`src/rtl/pcie_ltssm_pkg.sv`:
```
// Shared LTSSM definitions: interval timer codes, PIPE PowerDown encodings,
// RxStatus codes and the Detect substate enum used by the Detect controller.
package pcie_ltssm_pkg;

    // Interval timer codes understood by the LTSSM interval timer
    localparam logic [2:0] T0MS  = 3'b000;
    localparam logic [2:0] T12MS = 3'b001;
    localparam logic [2:0] T24MS = 3'b010;
    localparam logic [2:0] T48MS = 3'b011;
    localparam logic [2:0] T2MS  = 3'b100;
    localparam logic [2:0] T8MS  = 3'b101;

    // PIPE PowerDown encodings
    localparam logic [1:0] PD_P0  = 2'b00;
    localparam logic [1:0] PD_P0S = 2'b01;
    localparam logic [1:0] PD_P1  = 2'b10;
    localparam logic [1:0] PD_P2  = 2'b11;

    // PIPE RxStatus codes relevant to receiver detection
    localparam logic [2:0] RXSTAT_OK         = 3'b000;
    localparam logic [2:0] RXSTAT_RX_PRESENT = 3'b011;

    typedef enum logic [3:0] {
        DET_IDLE    = 4'd0,
        DET_Q_START = 4'd1,
        DET_QUIET   = 4'd2,
        DET_A_START = 4'd3,
        DET_ACTIVE  = 4'd4,
        DET_EVAL    = 4'd5,
        DET_R_START = 4'd6,
        DET_RWAIT   = 4'd7,
        DET_DONE    = 4'd8,
        DET_HOLD    = 4'd9
    } detect_state_t;

    // Interval code the timer should see while the controller sits in a state.
    // The code is held through the whole interval, not only on the start pulse.
    function automatic logic [2:0] interval_for(detect_state_t s);
        case (s)
            DET_Q_START, DET_QUIET, DET_R_START, DET_RWAIT: return T12MS;
            DET_A_START, DET_ACTIVE:                        return T2MS;
            default:                                        return T0MS;
        endcase
    endfunction

endpackage

```
`src/rtl/rx_detect_lane_capture.sv`:
```
// Per-lane receiver-detect capture: remembers whether the lane has returned
// PhyStatus during Detect.Active and whether its RxStatus reported a receiver.
// Only the first PhyStatus after a clear is taken; repeats are ignored.
module rx_detect_lane_capture
    import pcie_ltssm_pkg::*;
(
    input  logic       Pclk,
    input  logic       Reset,
    input  logic       clear,
    input  logic       capture,
    input  logic       phy_status,
    input  logic [2:0] rx_status,
    output logic       seen,
    output logic       result
);

    // Seen/result flop pair, cleared at the start of every active attempt
    always_ff @(posedge Pclk) begin
        if (!Reset) begin
            seen   <= 1'b0;
            result <= 1'b0;
        end else if (clear) begin
            seen   <= 1'b0;
            result <= 1'b0;
        end else if (capture && phy_status && !seen) begin
            seen   <= 1'b1;
            result <= (rx_status == RXSTAT_RX_PRESENT);
        end
    end

endmodule

```
`src/rtl/detect_substate_ctrl.sv`:
```
// LTSSM Detect controller (Detect.Quiet / Detect.Active).
// Sequences the interval timer, requests PIPE receiver detection on all lanes,
// retries once on a partial result and reports the detected-lane mask.
// Optional build macro DETECT_ATTEMPT_CNT_EN adds the DetectAttempts counter.
//
// state     | meaning
// ----------+-------------------------------------------------------------
// IDLE      | not in Detect, timer held cleared
// Q_START   | start 12ms quiet interval
// QUIET     | Detect.Quiet, wait timeout or electrical-idle exit
// A_START   | start 2ms guard, clear per-lane capture
// ACTIVE    | TxDetectRx asserted, collect PhyStatus/RxStatus per lane
// EVAL      | decide: done, retry after 12ms, or back to quiet
// R_START   | start 12ms retry wait
// RWAIT     | wait before the second active attempt
// DONE      | one-cycle DetectDone, latch lane mask
// HOLD      | keep mask until Enable drops
module detect_substate_ctrl
    import pcie_ltssm_pkg::*;
#(
    parameter int         LANES   = 4,
    parameter logic [1:0] P1_CODE = 2'b10
) (
    input  logic               Pclk,
    input  logic               Reset,
    input  logic               Enable,
    input  logic               TimeOut,
    input  logic [LANES-1:0]   PhyStatus,
    input  logic [3*LANES-1:0] RxStatus,
    input  logic [LANES-1:0]   RxElecIdle,
    output logic               TimerStart,
    output logic               TimerEnable,
    output logic [2:0]         TimerIntervalCode,
    output logic               TxDetectRx,
    output logic [LANES-1:0]   TxElecIdle,
    output logic [1:0]         PowerDown,
    output logic               DetectDone,
    output logic [LANES-1:0]   DetectedLanes
`ifdef DETECT_ATTEMPT_CNT_EN
    ,
    output logic [7:0]         DetectAttempts
`endif
);

    detect_state_t    state;
    detect_state_t    state_next;
    logic             att2;
    logic             att2_next;
    logic [LANES-1:0] first;
    logic [LANES-1:0] first_next;
    logic [LANES-1:0] seen;
    logic [LANES-1:0] result;
    logic             lane_clear;
    logic             lane_capture;
    logic             all_seen;
    logic             timeout_ok;

    // The timer forces TimeOut low while it is being restarted; gate anyway
    // so a stale TimeOut can never end a freshly started interval.
    assign timeout_ok = TimeOut && !TimerStart;

    // A lane pulsing PhyStatus this cycle counts as seen, so the exit to EVAL
    // and the final capture land on the same edge.
    assign all_seen = &(seen | PhyStatus);

    for (genvar i = 0; i < LANES; i++) begin : g_lane
        rx_detect_lane_capture u_capture (
            .Pclk       (Pclk),
            .Reset      (Reset),
            .clear      (lane_clear),
            .capture    (lane_capture),
            .phy_status (PhyStatus[i]),
            .rx_status  (RxStatus[3*i +: 3]),
            .seen       (seen[i]),
            .result     (result[i])
        );
    end

    // Next-state, retry bookkeeping and lane-capture control
    always_comb begin
        state_next   = state;
        att2_next    = att2;
        first_next   = first;
        lane_clear   = 1'b0;
        lane_capture = 1'b0;
        if (state != DET_IDLE && !Enable) begin
            state_next = DET_IDLE;
            att2_next  = 1'b0;
        end else begin
            case (state)
                DET_IDLE: begin
                    att2_next = 1'b0;
                    if (Enable) state_next = DET_Q_START;
                end
                DET_Q_START: state_next = DET_QUIET;
                DET_QUIET: begin
                    if (timeout_ok || !(&RxElecIdle)) state_next = DET_A_START;
                end
                DET_A_START: begin
                    lane_clear = 1'b1;
                    state_next = DET_ACTIVE;
                end
                DET_ACTIVE: begin
                    lane_capture = 1'b1;
                    if (all_seen || timeout_ok) state_next = DET_EVAL;
                end
                DET_EVAL: begin
                    if (result == '0) begin
                        state_next = DET_Q_START;
                        att2_next  = 1'b0;
                    end else if (&result) begin
                        state_next = DET_DONE;
                    end else if (!att2) begin
                        first_next = result;
                        att2_next  = 1'b1;
                        state_next = DET_R_START;
                    end else if (result == first) begin
                        state_next = DET_DONE;
                    end else begin
                        state_next = DET_Q_START;
                        att2_next  = 1'b0;
                    end
                end
                DET_R_START: state_next = DET_RWAIT;
                DET_RWAIT: begin
                    if (timeout_ok) state_next = DET_A_START;
                end
                DET_DONE: state_next = DET_HOLD;
                DET_HOLD: state_next = DET_HOLD;
                default:  state_next = DET_IDLE;
            endcase
        end
    end

    // State register plus registered outputs decoded from the next state
    always_ff @(posedge Pclk) begin
        if (!Reset) begin
            state             <= DET_IDLE;
            att2              <= 1'b0;
            first             <= '0;
            TimerStart        <= 1'b1;
            TimerEnable       <= 1'b0;
            TimerIntervalCode <= T0MS;
            TxDetectRx        <= 1'b0;
            TxElecIdle        <= '1;
            PowerDown         <= P1_CODE;
            DetectDone        <= 1'b0;
            DetectedLanes     <= '0;
        end else begin
            state             <= state_next;
            att2              <= att2_next;
            first             <= first_next;
            TimerStart        <= !(state_next inside {DET_QUIET, DET_ACTIVE, DET_RWAIT});
            TimerEnable       <= (state_next inside {DET_QUIET, DET_ACTIVE, DET_RWAIT});
            TimerIntervalCode <= interval_for(state_next);
            TxDetectRx        <= (state_next == DET_ACTIVE);
            TxElecIdle        <= '1;
            PowerDown         <= P1_CODE;
            DetectDone        <= (state_next == DET_DONE);
            if (state_next == DET_DONE) begin
                DetectedLanes <= result;
            end else if (state_next == DET_IDLE) begin
                DetectedLanes <= '0;
            end
        end
    end

`ifdef DETECT_ATTEMPT_CNT_EN
    // Saturating count of active attempts since leaving IDLE
    always_ff @(posedge Pclk) begin
        if (!Reset) begin
            DetectAttempts <= 8'd0;
        end else if (state_next == DET_IDLE) begin
            DetectAttempts <= 8'd0;
        end else if (state_next == DET_A_START && DetectAttempts != 8'hFF) begin
            DetectAttempts <= DetectAttempts + 8'd1;
        end
    end
`endif

endmodule
```
`config.mk`:
```
export PLATFORM = ihp-sg13g2
export DESIGN_NAME = detect_substate_ctrl
export DESIGN_NICKNAME = d
export VERILOG_FILES = /design/src/rtl/pcie_ltssm_pkg.sv /design/src/rtl/rx_detect_lane_capture.sv /design/src/rtl/detect_substate_ctrl.sv
export SDC_FILE = /design/constraint.sdc
export NUM_CORES = 1
export LEC_CHECK = 0
export ABC_AREA = 1
export BUFFER_PORTS_ARGS = -buffer_cell sg13g2_buf_2
export CELL_PAD_IN_SITES_DETAIL_PLACEMENT = 2
export CELL_PAD_IN_SITES_GLOBAL_PLACEMENT = 2
export CORE_ASPECT_RATIO = 1.2
export CORE_MARGIN = 24
export CORE_UTILIZATION = 36
export CTS_BUF_LIST = sg13g2_buf_8 sg13g2_buf_16
export DETAILED_ROUTE_END_ITERATION = 7
export GPL_TIMING_DRIVEN = 1
export PLACE_DENSITY = 0.91
export REMOVE_ABC_BUFFERS = 1
export SYNTH_ARGS = -nofsm -noshare
export SYNTH_HDL_FRONTEND = slang
export SYNTH_HIERARCHICAL = 1
export SYNTH_SLANG_ARGS = --single-unit
```
`constraint.sdc`:
```
create_clock -name Pclk -period 3.15 [get_ports Pclk]
set_input_delay 0.4725 -clock Pclk [delete_from_list [all_inputs] [get_ports Pclk]]
set_output_delay 0.4725 -clock Pclk [all_outputs]
set_load 0.005 [all_outputs]
```
==> results of run 1 <==
[flip-flops by register name, indices dropped and copies added (netlist names), 2 cells and up]
register and cells:
DetectedLanes 4, first 4, g_lane.u_capture/result 4, g_lane.u_capture/seen 4, state 4, TimerIntervalCode 2
[cell usage in the layout, fill, tap and decap left out, drive strengths merged]
| master | count |
|---|---|
| nand2 | 75 |
| nor2 | 39 |
| buf | 39 |
| inv | 33 |
| tiehi | 32 |
| dfrbpq | 27 |
| nor2b | 16 |
| nand3 | 11 |
| a21oi | 8 |
| o21ai | 5 |
| xor2 | 4 |
| nand3b | 4 |
| nand2b | 4 |
| nor3 | 3 |
| tielo | 2 |
| a221oi | 1 |
| nand4 | 1 |
[through the flow]
step / setup slack (ns) / hold slack [ns]
floorplan: 1.75 / 0.293
global placement: 1.51 / 0.307
detailed placement: 1.44 / 0.311
CTS: 1.59 / 0.321
global route: 1.47 / 0.341
finish: 1.60 / 0.315
[routing by layer]
metal | vias up | global-route usage | wire length (um)
Metal1 | 842 | - | -
Metal4 | 0 | 0 | 5
Metal5 | - | 0 | 0
Metal3 | 2 | 0.0647 | 2440
Metal2 | 645 | 0.129 | 3920
[worst max-delay path: stages]
cell	delay, ns
buf_2	0.05
inv_1	0.07
nor3_1	0.43
a21oi_2	0.19
nor2_2	0.19
nand2_1	0.09
nand2_1	0.05
nor2_1	0.03
[worst min path at each step]
stage / to / slack (ns) / start
after floorplan: g_lane[0].u_capture/seen / 0.29 / g_lane[0].u_capture/seen
after global placement: g_lane[0].u_capture/seen / 0.31 / g_lane[0].u_capture/seen
after detailed placement: g_lane[0].u_capture/seen / 0.31 / g_lane[0].u_capture/seen
after CTS: g_lane[0].u_capture/seen / 0.32 / g_lane[0].u_capture/seen
after global routing: g_lane[0].u_capture/seen / 0.34 / g_lane[0].u_capture/seen
final: g_lane[0].u_capture/seen / 0.32 / g_lane[0].u_capture/seen
[power by group]
group / internal [W] / switching (W)
clock network: 0.000118 / 0.0000851
logic: 0.0000564 / 0.0000757
registers: 0.000497 / 0.00000935
total: 0.000671 / 0.000170
[area by class of cell]
type                    count  area, sq um  area share
inverters                  32          205      0.0557
flip-flops and latches     27         1320       0.359
multi-input cells         171         1480       0.401
tie cells                  34          247      0.0671
repair buffers             34          307      0.0833
clock buffers               5          118      0.0321
clock inverters             1         5.44     0.00148
[cells by family (layout without fill, tap and decap cells)]
| group | count (synthesis) | after routing | synth area share |
|---|---|---|---|
| simple gates | 153 | 153 | 0.410 |
| xor+xnor | 4 | 4 | 0.0186 |
| flops | 27 | 27 | 0.424 |
| other cells | 6 | 34 | 0.0140 |
| compound gates | 14 | 14 | 0.0442 |
| buf+inv | 40 | 72 | 0.0895 |
==> summary.md, run 1 <==
| Metric | Value |
|---|---|
| Maximum clock frequency | 647 MHz |
| Clock root buffer | buf_8 |
| Worst Setup Start Kind | input port |
| Synthesis-to-finish area growth | 17.9% |
| Util after Layout | 0.441 |
| Setup violations, final | 0 |
| Fin. Hold Viols | 0 |
| Most frequent cell after synthesis | nand2_1 |
| Chip width | 133 um |
| FF-to-FF End | first[3] |
| DR WL/cell | about 21 um |
| Port Buffers | 33 |
| DRC | 0 |
| Number of DRC markers in iteration 0 | 54 |
| PostCTS Resize Cnt | 0 |
| Reg2Reg Depth | 8 |
| TritonCTS clock tree | built |
| Row count | 26 |
| Top FF cell, synth | dfrbpq_1 |
| PD cells | between 200 and 250 nW/um^2 |
| VDD IR max | slightly above 2 mV |
| CP Capture Point | first[3] |
| Sequential cell area fraction in the yosys report | 0.424 |
| Starting Density | 0.374 |
| HP Class | reg -> reg |
| RePlAce Congestion | 0.511 |
| Setup TNS | 0 ns |
| Initial DRT Pass Iterations | 4 |
| Status | finished, final reports clean |
| Arrival @ worst endpoint | 1.58 ns |
| Average size of a mapped cell | roughly 13 sq um |
| Gr usage total | 0.0463 |
| Min Tclk post-route | between 1.5 and 2 ns |
| WL final | 6370 um |
| Pins over their fanout limit | 0 |
| Synth area leader | dfrbpq_1 |
| Core ar. | 8350 sq um |
| Worst Path Max Fanout | 8 |
| Yosys Warn Count | 7 |
| Clock transition at path regs | 0.03 ns |
| Fillcell total | 618 |
| Num Clock Sinks | 27 |
| Largest net degree at the start of global routing | 9 |
| DR vias/cell | 4.90 |
| Die Ht | 150 um |
| Fin crit share | 0.491 |
| Hold_buf cts | 0 |
| Static leakage | 290 nW |
| Postcts setup bufs | 0 |
| Yosys top cell area share | 0.424 |
| Initial antenna violation count | 0 |
| TAP cells | 0 |
| Layout Nets | 329 |
| Fraction of layout cells with a size suffix above 1 | 0.220 |
| CP required | 3.18 ns |
| Syn Inst Count | 244 |
| Distinct cells, synth | 26 |
| Gr ovfl total | 0 |
| ANT nets after route | 0 |
| Hold Path Cell Cnt | 2 |
| H-Tree Depth | 2 |
| Worst-margin pin slew | between 0.6 and 0.7 ns |
| Slew HR | 0.738 |
| DIE AREA | 19,900 sq um |
| Power Total | ~0.00084 W |
| Yosys reg bits | 27 |
| Critical path launch point | Enable |
| First-pass GRT wire length | ~10,000 um |
| Worst Skew | roughly 0.0022 ns |
| I/O pin total | 41 |
| Clk buf depth | 2 |
| Cts bufs inserted | 5 |
| Final Slew Violations | 0 |
| WS Path Type | in -> reg |
| # Max-Cap Violations | 0 |
| Area contributors post-synth | dfrbpq_1 (42%), nand2_1 (16%), nor2_1 (7.7%) |
| Final Cell Area | 3680 sq um |
| Post-Layout Cell Count | 304 |
| Dpl cell area | 3560 sq um |
| R2r setup slk | 1.64 ns |
| Commonest cells in the netlist | nand2_1 (68), nor2_1 (33), dfrbpq_1 (27) |
| Skew-Pair Late Insertion Delay | 0.15 ns |
| Ant diodes | 0 |
| Post-DP HPWL | around 5500 um |
| Netlist Area Pre-Place | around 3100 sq um |
| Number of global-route vias before repair | 1,607 |
| Unrepaired setup endpoints after global routing | no |
| Critical Path End Type | register |
| DP Cell Count | around 300 |
| FF-to-FF Start | state[3] |
| DR vias | roughly 1.5k |
(Power assumes the default switching activity.)
==> run 2, diff against run 1 <==
Settings changed: CORE_UTILIZATION 36 to 30, PLACE_DENSITY 0.91 to 0.81.
Clock period 3.15 ns to 1.3 ns, I/O delays scaled along.
==> summary.md, run 2 (synthesized netlist as in run 1, its figures left out) <==
| Metric | Value |
|---|---|
| Status | finished with violations |
| Failing checks | setup timing |
| Die Ht | 160 um (+6.5%) |
| Number of global-route vias before repair | 1,769 (+10%) |
| Clk buf depth | 2 (unchanged) |
| DR WL/cell | 23.0 um (+9.7%) |
| Setup TNS | -0.173 ns (-0.173 ns) |
| Fillcell total | 723 (+17%) |
| Util after Layout | 0.427 (-0.0134) |
| VDD IR max | 3.59 mV (+73%) |
| Net switching power | 0.000485 W (+190%) |
| # Max-Cap Violations | 0 (unchanged) |
| Gr usage total | 0.0451 (-0.00122) |
| Num Clock Sinks | 27 (unchanged) |
| WHS | 0.249 ns (-0.0667 ns) |
| Unrepaired setup endpoints after global routing | yes |
| Worst Path Max Fanout | 5 (-3) |
| Sequential share of power | 0.565 (-0.036) |
| Skew-Pair Late Insertion Delay | 0.15 ns (about the same) |
| Row count | 28 (+7.7%) |
| DIE AREA | 22,500 sq um (+13%) |
| Synthesis-to-finish area growth | 34.2% |
| WL Metal4 | 187 um (+3600%) |
| Crit-path slowest cell | dfrbpq_2 |
| Number of DRC markers in iteration 0 | 74 (+37%) |
| DRC | 0 (unchanged) |
| Maximum clock frequency | 727 MHz |
| Post-DP HPWL | 6010 um (+10%) |
| TAP cells | 0 (unchanged) |
| GR Metal4 Demand/Resource | 0 (unchanged) |
| Worst Setup Start Kind | register |
| Metal2 Use GR | 0.126 (-0.00333) |
| TritonCTS clock tree | built |
| Cts bufs inserted | 5 (unchanged) |
| WL final | 8070 um (+27%) |
| PD cells | 521 nW/um^2 (+130%) |
| WS Path Type | reg -> reg |
| GR Layer Usage Metal3 | 0.0617 (-0.00299) |
| Switching power share of the total | 0.222 (+0.0203) |
| First-pass GRT wire length | 11,300 um (+11%) |
| Slew HR | 0.909 (+0.171) |
| HP Class | in -> reg |
| ANT nets after route | 0 (unchanged) |
| Clock root buffer | buf_8 |
| H-Tree Depth | 2 (unchanged) |
| Fraction of layout cells with a size suffix above 1 | 0.328 (+0.107) |
| Top cell by count, worst path | nand2_2 |
| Largest net degree at the start of global routing | 9 (unchanged) |
| Clock transition at path regs | 0.03 ns (about the same) |
| I/O pin total | 41 (unchanged) |
| Worst-path cell chain | inv_2 -> nand2_2 -> nor2_2 -> inv_2 -> buf_8 -> nor2_2 -> nand3_1 -> nand2_2 -> nand2_2 -> o21ai_1 -> nand2_1 -> nand2b_1 -> inv_1 |
| Chip width | 141 um (+6.1%) |
| Critical Path End Type | register |
| DR vias | 1,695 (+14%) |
| Area taken by multi-input logic gates | 1570 sq um (+6.4%) |
| Leading cell type in the layout, fill and taps excluded | nand2_1 |
| Arrival @ worst endpoint | 1.41 ns (-0.17 ns) |
| Layout Nets | 376 (+14%) |
| Hold Path Cell Cnt | 3 (+1) |
| Most frequent cells in the layout | nand2_1 (53), buf_1 (40), buf_2 (38) |
| Starting Density | 0.318 (-0.0555) |
| Fin crit share | 1.06 |
| Gr ovfl total | 0 (unchanged) |
| Logic gate share of total power | 0.204 (+0.047) |
| Global routing's busiest layer | Metal2 |
| Top Family by Delay on Critical Path | simple AND/OR/NAND/NOR gates |
| P_int | 0.00170 W (+150%) |
| Core ar. | 9810 sq um (+17%) |
| Setup violations, final | 3 (+3) |
| Ant diodes | 0 (unchanged) |
| RePlAce Congestion | 0.512 (+0.20%) |
| Metal3 Wirelength | 2780 um (+14%) |
| DR vias/cell | 4.83 (-1.4%) |
| Final Slew Violations | 0 (unchanged) |
| Reg2Reg Depth | 13 (+5) |
| Min Tclk post-route | 1.38 ns |
| Port Buffers | 33 (unchanged) |
| DRT Metal2 WL | 5100 um (+30%) |
| Initial antenna violation count | 0 (unchanged) |
| Max incr delay on CP | 0.22 ns (-0.21 ns) |
| Seq. cell area | 1340 sq um (+1.2%) |
| Clock share of power | 0.231 (-0.011) |
| CP required | 1.33 ns (-1.85 ns) |
| Worst Skew | 0.00418 ns (+0.00198 ns) |
| Worst-margin pin slew | 0.228 ns (-0.428 ns) |
| Fin. Hold Viols | 0 (unchanged) |
| Post-layout worst setup margin | -0.0758 ns (-1.68 ns) |
| CP bufs+invs | 4 (+2) |
| Pins over their fanout limit | 0 (unchanged) |
| Static leakage | 353 nW (+22%) |
| Critical Path Stages | 13 (+5) |
| Initial DRT Pass Iterations | 4 (unchanged) |
## run 2: cell count changes in the layout (fill, tap and decap cells not counted), sizes merged
cell  previous run  this run
buf             39        86
## run 2: layout make-up
cell class,count,area share
clock buffers,5,0.0282
clock inverters,1,0.00130
inverters,32,0.0511
multi-input cells,171,0.375
flip-flops and latches,27,0.320
tie cells,34,0.0589
repair buffers,81,0.166
## run 2: layer usage
layer   vias up  share of wire
Metal1      946              -
Metal2      728           0.63
Metal3       21           0.34
Metal4        0          0.023
Metal5        -              0
## run 2: worst paths after layout
| check | startpoint | end | slack, ns |
|---|---|---|---|
| setup / recovery | state[1] | TimerEnable | -0.08 |
| setup reg to reg | state[1] | TimerEnable | -0.08 |
| hold / removal | PhyStatus[0] | g_lane[0].u_capture/seen | 0.25 |
| hold reg to reg | g_lane[0].u_capture/seen | g_lane[0].u_capture/seen | 0.31 |
## run 2: what timing repair did
item	in CTS	in global routing
cloned	0	0
gates resized for setup	8	37
setup buffers	3	17
hold buffers	0	0
endpoints found under the setup margin	12	14
pin swaps	2	19
## run 2: worst min-delay path, cell delays in order
cell and delay [ns]:
buf_2 0.07, nand2_2 0.04, a21oi_1 0.06
## run 2: power groups by stage
stage	combinational [W]	sequential, W	clock, W
after floorplan	0.000203	0.00123	0
after global placement	0.000358	0.00123	0
after detailed placement	0.000369	0.00124	0
after CTS	0.000375	0.00123	0.000519
after global routing	0.000501	0.00124	0.000552
final	0.000446	0.00123	0.000504
## run 2: metrics by stage
| step | worst slack, ns | cell area [sq um] | instances | total power, W |
|---|---|---|---|---|
| 2_1_floorplan | 0.106 | 3250 | 264 | 0.00144 |
| 3_3_place_gp | 0.0119 | 3760 | 325 | 0.00159 |
| 3_5_place_dp | -0.0295 | 3760 | 325 | 0.00161 |
| 4_1_cts | -0.00926 | 3920 | 334 | 0.00212 |
| 5_1_grt | -0.148 | 4190 | 351 | 0.00229 |
| 6_report | -0.0758 | 4190 | 351 | 0.00218 |
==> run 3, diff against run 2 <==
--- a/config.mk
+++ b/config.mk
@@ -9,11 +9,9 @@
 export BUFFER_PORTS_ARGS = -buffer_cell sg13g2_buf_2
-export CELL_PAD_IN_SITES_DETAIL_PLACEMENT = 2
-export CELL_PAD_IN_SITES_GLOBAL_PLACEMENT = 2
 export CORE_ASPECT_RATIO = 1.2
 export CORE_MARGIN = 24
-export CORE_UTILIZATION = 30
-export CTS_BUF_LIST = sg13g2_buf_8 sg13g2_buf_16
+export CORE_UTILIZATION = 50
+export CTS_BUF_LIST = sg13g2_buf_2
 export DETAILED_ROUTE_END_ITERATION = 7
 export GPL_TIMING_DRIVEN = 1
-export PLACE_DENSITY = 0.81
+export PLACE_DENSITY = 0.82
 export REMOVE_ABC_BUFFERS = 1
==> constraint.sdc (replaced) <==
create_clock -name Pclk -period 1.3 [get_ports Pclk]
set_input_delay 0.065 -clock Pclk [delete_from_list [all_inputs] [get_ports Pclk]]
set_output_delay 0.065 -clock Pclk [all_outputs]
set_load 0.005 [all_outputs]
==> summary.md, run 3 (synthesized netlist as in run 1, its figures left out) <==
| Metric | Value |
|---|---|
| Status | finished, final reports clean |
| Gr ovfl total | 0 (unchanged) |
| Worst Setup Start Kind | register |
| Worst Skew | 0.0109 ns (+0.00675 ns) |
| Worst-margin pin slew | 0.217 ns (-0.0101 ns) |
| Gr usage total | 0.0481 (+0.00305) |
| TritonCTS clock tree | built |
| Port Buffers | 33 (unchanged) |
| WHS Endpoint | g_lane[2].u_capture/seen |
| First-pass GRT wire length | 8770 um (-22%) |
| Unrepaired setup endpoints after global routing | yes |
| Post-DP HPWL | 4670 um (-22%) |
| Maximum clock frequency | 780 MHz (+7.4%) |
| DR WL/cell | 17.1 um (-26%) |
| PD cells | 460 nW/um^2 (-12%) |
| Setup TNS | 0 ns (+0.173 ns) |
| Fraction of layout cells with a size suffix above 1 | 0.289 (-0.0385) |
| Critical Path End Type | register |
| I/O pin total | 41 (unchanged) |
| Final Slew Violations | 0 (unchanged) |
| Metal3 Wirelength | 2240 um (-19%) |
| Row count | 22 (-21%) |
| DRT Metal2 WL | 3310 um (-35%) |
| VDD IR max | 10.7 mV (+200%) |
| WL final | 5780 um (-28%) |
| Leading cell type in the layout, fill and taps excluded | nand2_1 |
| Clock root buffer | buf_2 |
| Number of DRC markers in iteration 0 | 107 (+45%) |
| WS Path Type | reg -> reg |
| WHS | 0.0458 ns (-0.203 ns) |
| Min Tclk post-route | 1.28 ns (-0.0944 ns) |
| Layout Nets | 364 (-3.2%) |
| DRC | 0 (unchanged) |
| WL Metal4 | 230 um (+23%) |
| Reg2Reg Depth | 9 (-4) |
| DR vias/cell | 4.81 (-0.43%) |
| Synthesis-to-finish area growth | 26.1% |
| Hold_buf cts | 0 (unchanged) |
| ANT nets after route | 0 (unchanged) |
| HP Class | in -> reg |
| DR vias | 1,630 (-3.8%) |
| RePlAce Congestion | 0.527 (+3.0%) |
| Starting Density | 0.521 (+0.203) |
| Core ar. | 5990 sq um (-39%) |
| Initial antenna violation count | 0 (unchanged) |
| Ant diodes | 0 (unchanged) |
| FF-to-FF Start | state[1] |
| Skew-Pair Late Insertion Delay | 0.21 ns (+0.06 ns) |
| Die Ht | 135 um (-16%) |
| Slew HR | 0.913 (+0.00405) |
| Pins over their fanout limit | 0 (unchanged) |
| Initial DRT Pass Iterations | 4 (unchanged) |
| Fin crit share | 0.986 (-0.0726) |
| FF-to-FF End | TimerIntervalCode[2] |
| DIE AREA | 16,200 sq um (-28%) |
| Fin. Hold Viols | 0 (unchanged) |
| Number of global-route vias before repair | 1,511 (-15%) |
| Most frequent cells in the layout | nand2_1 (60), buf_2 (43), tiehi (32) |
| Worst Path Max Fanout | 6 (+1) |
| Hold Path Cell Cnt | 3 (unchanged) |
| Largest net degree at the start of global routing | 9 (unchanged) |
| DP Cell Count | 309 (-4.9%) |
| Post-Layout Cell Count | 339 (-3.4%) |
| # Max-Cap Violations | 0 (unchanged) |
| Arrival @ worst endpoint | 1.37 ns (-0.04 ns) |
| H-Tree Depth | 2 (unchanged) |
| Static leakage | 142 nW (-60%) |
| TAP cells | 0 (unchanged) |
| Cts bufs inserted | 5 (unchanged) |
| Chip width | 120 um (-15%) |
| R2r setup slk | 0.02 ns (+0.09 ns) |
| Clk buf depth | 2 (unchanged) |
| Setup violations, final | 0 (-3) |
| CP required | 1.39 ns (+0.06 ns) |
| Highest metal used | Metal4 |
| HP Start | PhyStatus[2] |
| Num Clock Sinks | 27 (unchanged) |
| Clock transition at path regs | 0.08 ns (+0.05 ns) |
-- run 3: changes by cell type in the layout (fill, tap and decap cells not counted), sizes merged --
cell	before	now
buf	86	74
-- run 3: timing repair --
action                     in CTS  in global routing
pin swaps                       1                 15
setup endpoints to repair       4                 16
gates resized for setup         0                 30
setup buffers                   2                 22
-- run 3: per-layer routing --
| layer | global-route usage | vias to the layer above |
|---|---|---|
| Metal5 | 0 | - |
| Metal3 | 0.0704 | 40 |
| Metal1 | - | 907 |
| Metal2 | 0.128 | 683 |
| Metal4 | 0.00118 | 0 |
-- run 3: worst max-delay path by stage --
stage / start / endpoint / slack [ns] / cells after the start
after floorplan: state[3] / first[0] / 0.11 / 8
after global placement: g_lane[2].u_capture/result / DetectedLanes[3] / 0.03 / 10
after detailed placement: g_lane[0].u_capture/result / DetectedLanes[2] / 0.03 / 11
after CTS: g_lane[0].u_capture/result / DetectedLanes[3] / 0.003 / 11
after global routing: g_lane[1].u_capture/result / first[0] / -0.08 / 13
final: state[1] / TimerIntervalCode[2] / 0.02 / 9
-- run 3: stage by stage --
step           utilization  setup WS, ns  power, W  instance area, sq um
2_1_floorplan            -         0.106   0.00144                  3250
3_3_place_gp         0.607        0.0347   0.00156                  3640
3_5_place_dp         0.607        0.0322   0.00156                  3640
4_1_cts              0.618       0.00261   0.00179                  3700
5_1_grt              0.657       -0.0788   0.00190                  3940
6_report             0.657        0.0186   0.00181                  3940
-- run 3: power breakdown --
part | internal, W | switching [W]
registers | 0.00119 | 0.0000219
logic | 0.000166 | 0.000189
clock network | 0.0000797 | 0.000159
-- run 3: area by class of cell --
cell class	instances	area [sq um]
Clock buffer	5	45.4
Fill cell	333	2050
Clock inverter	1	5.44
Tie cell	34	247
Sequential cell	27	1340
Inverter	32	216
Multi-Input combinational cell	171	1510
Timing Repair Buffer	69	570
-- run 3: critical path, cell delays in order (launching register included) --
cell	delay, ns
dfrbpq_2	0.24
buf_1	0.09
buf_1	0.08
nand2_2	0.05
nor3_1	0.20
a21oi_2	0.12
buf_2	0.12
nor2_2	0.07
nor2b_2	0.12
nand2b_1	0.07
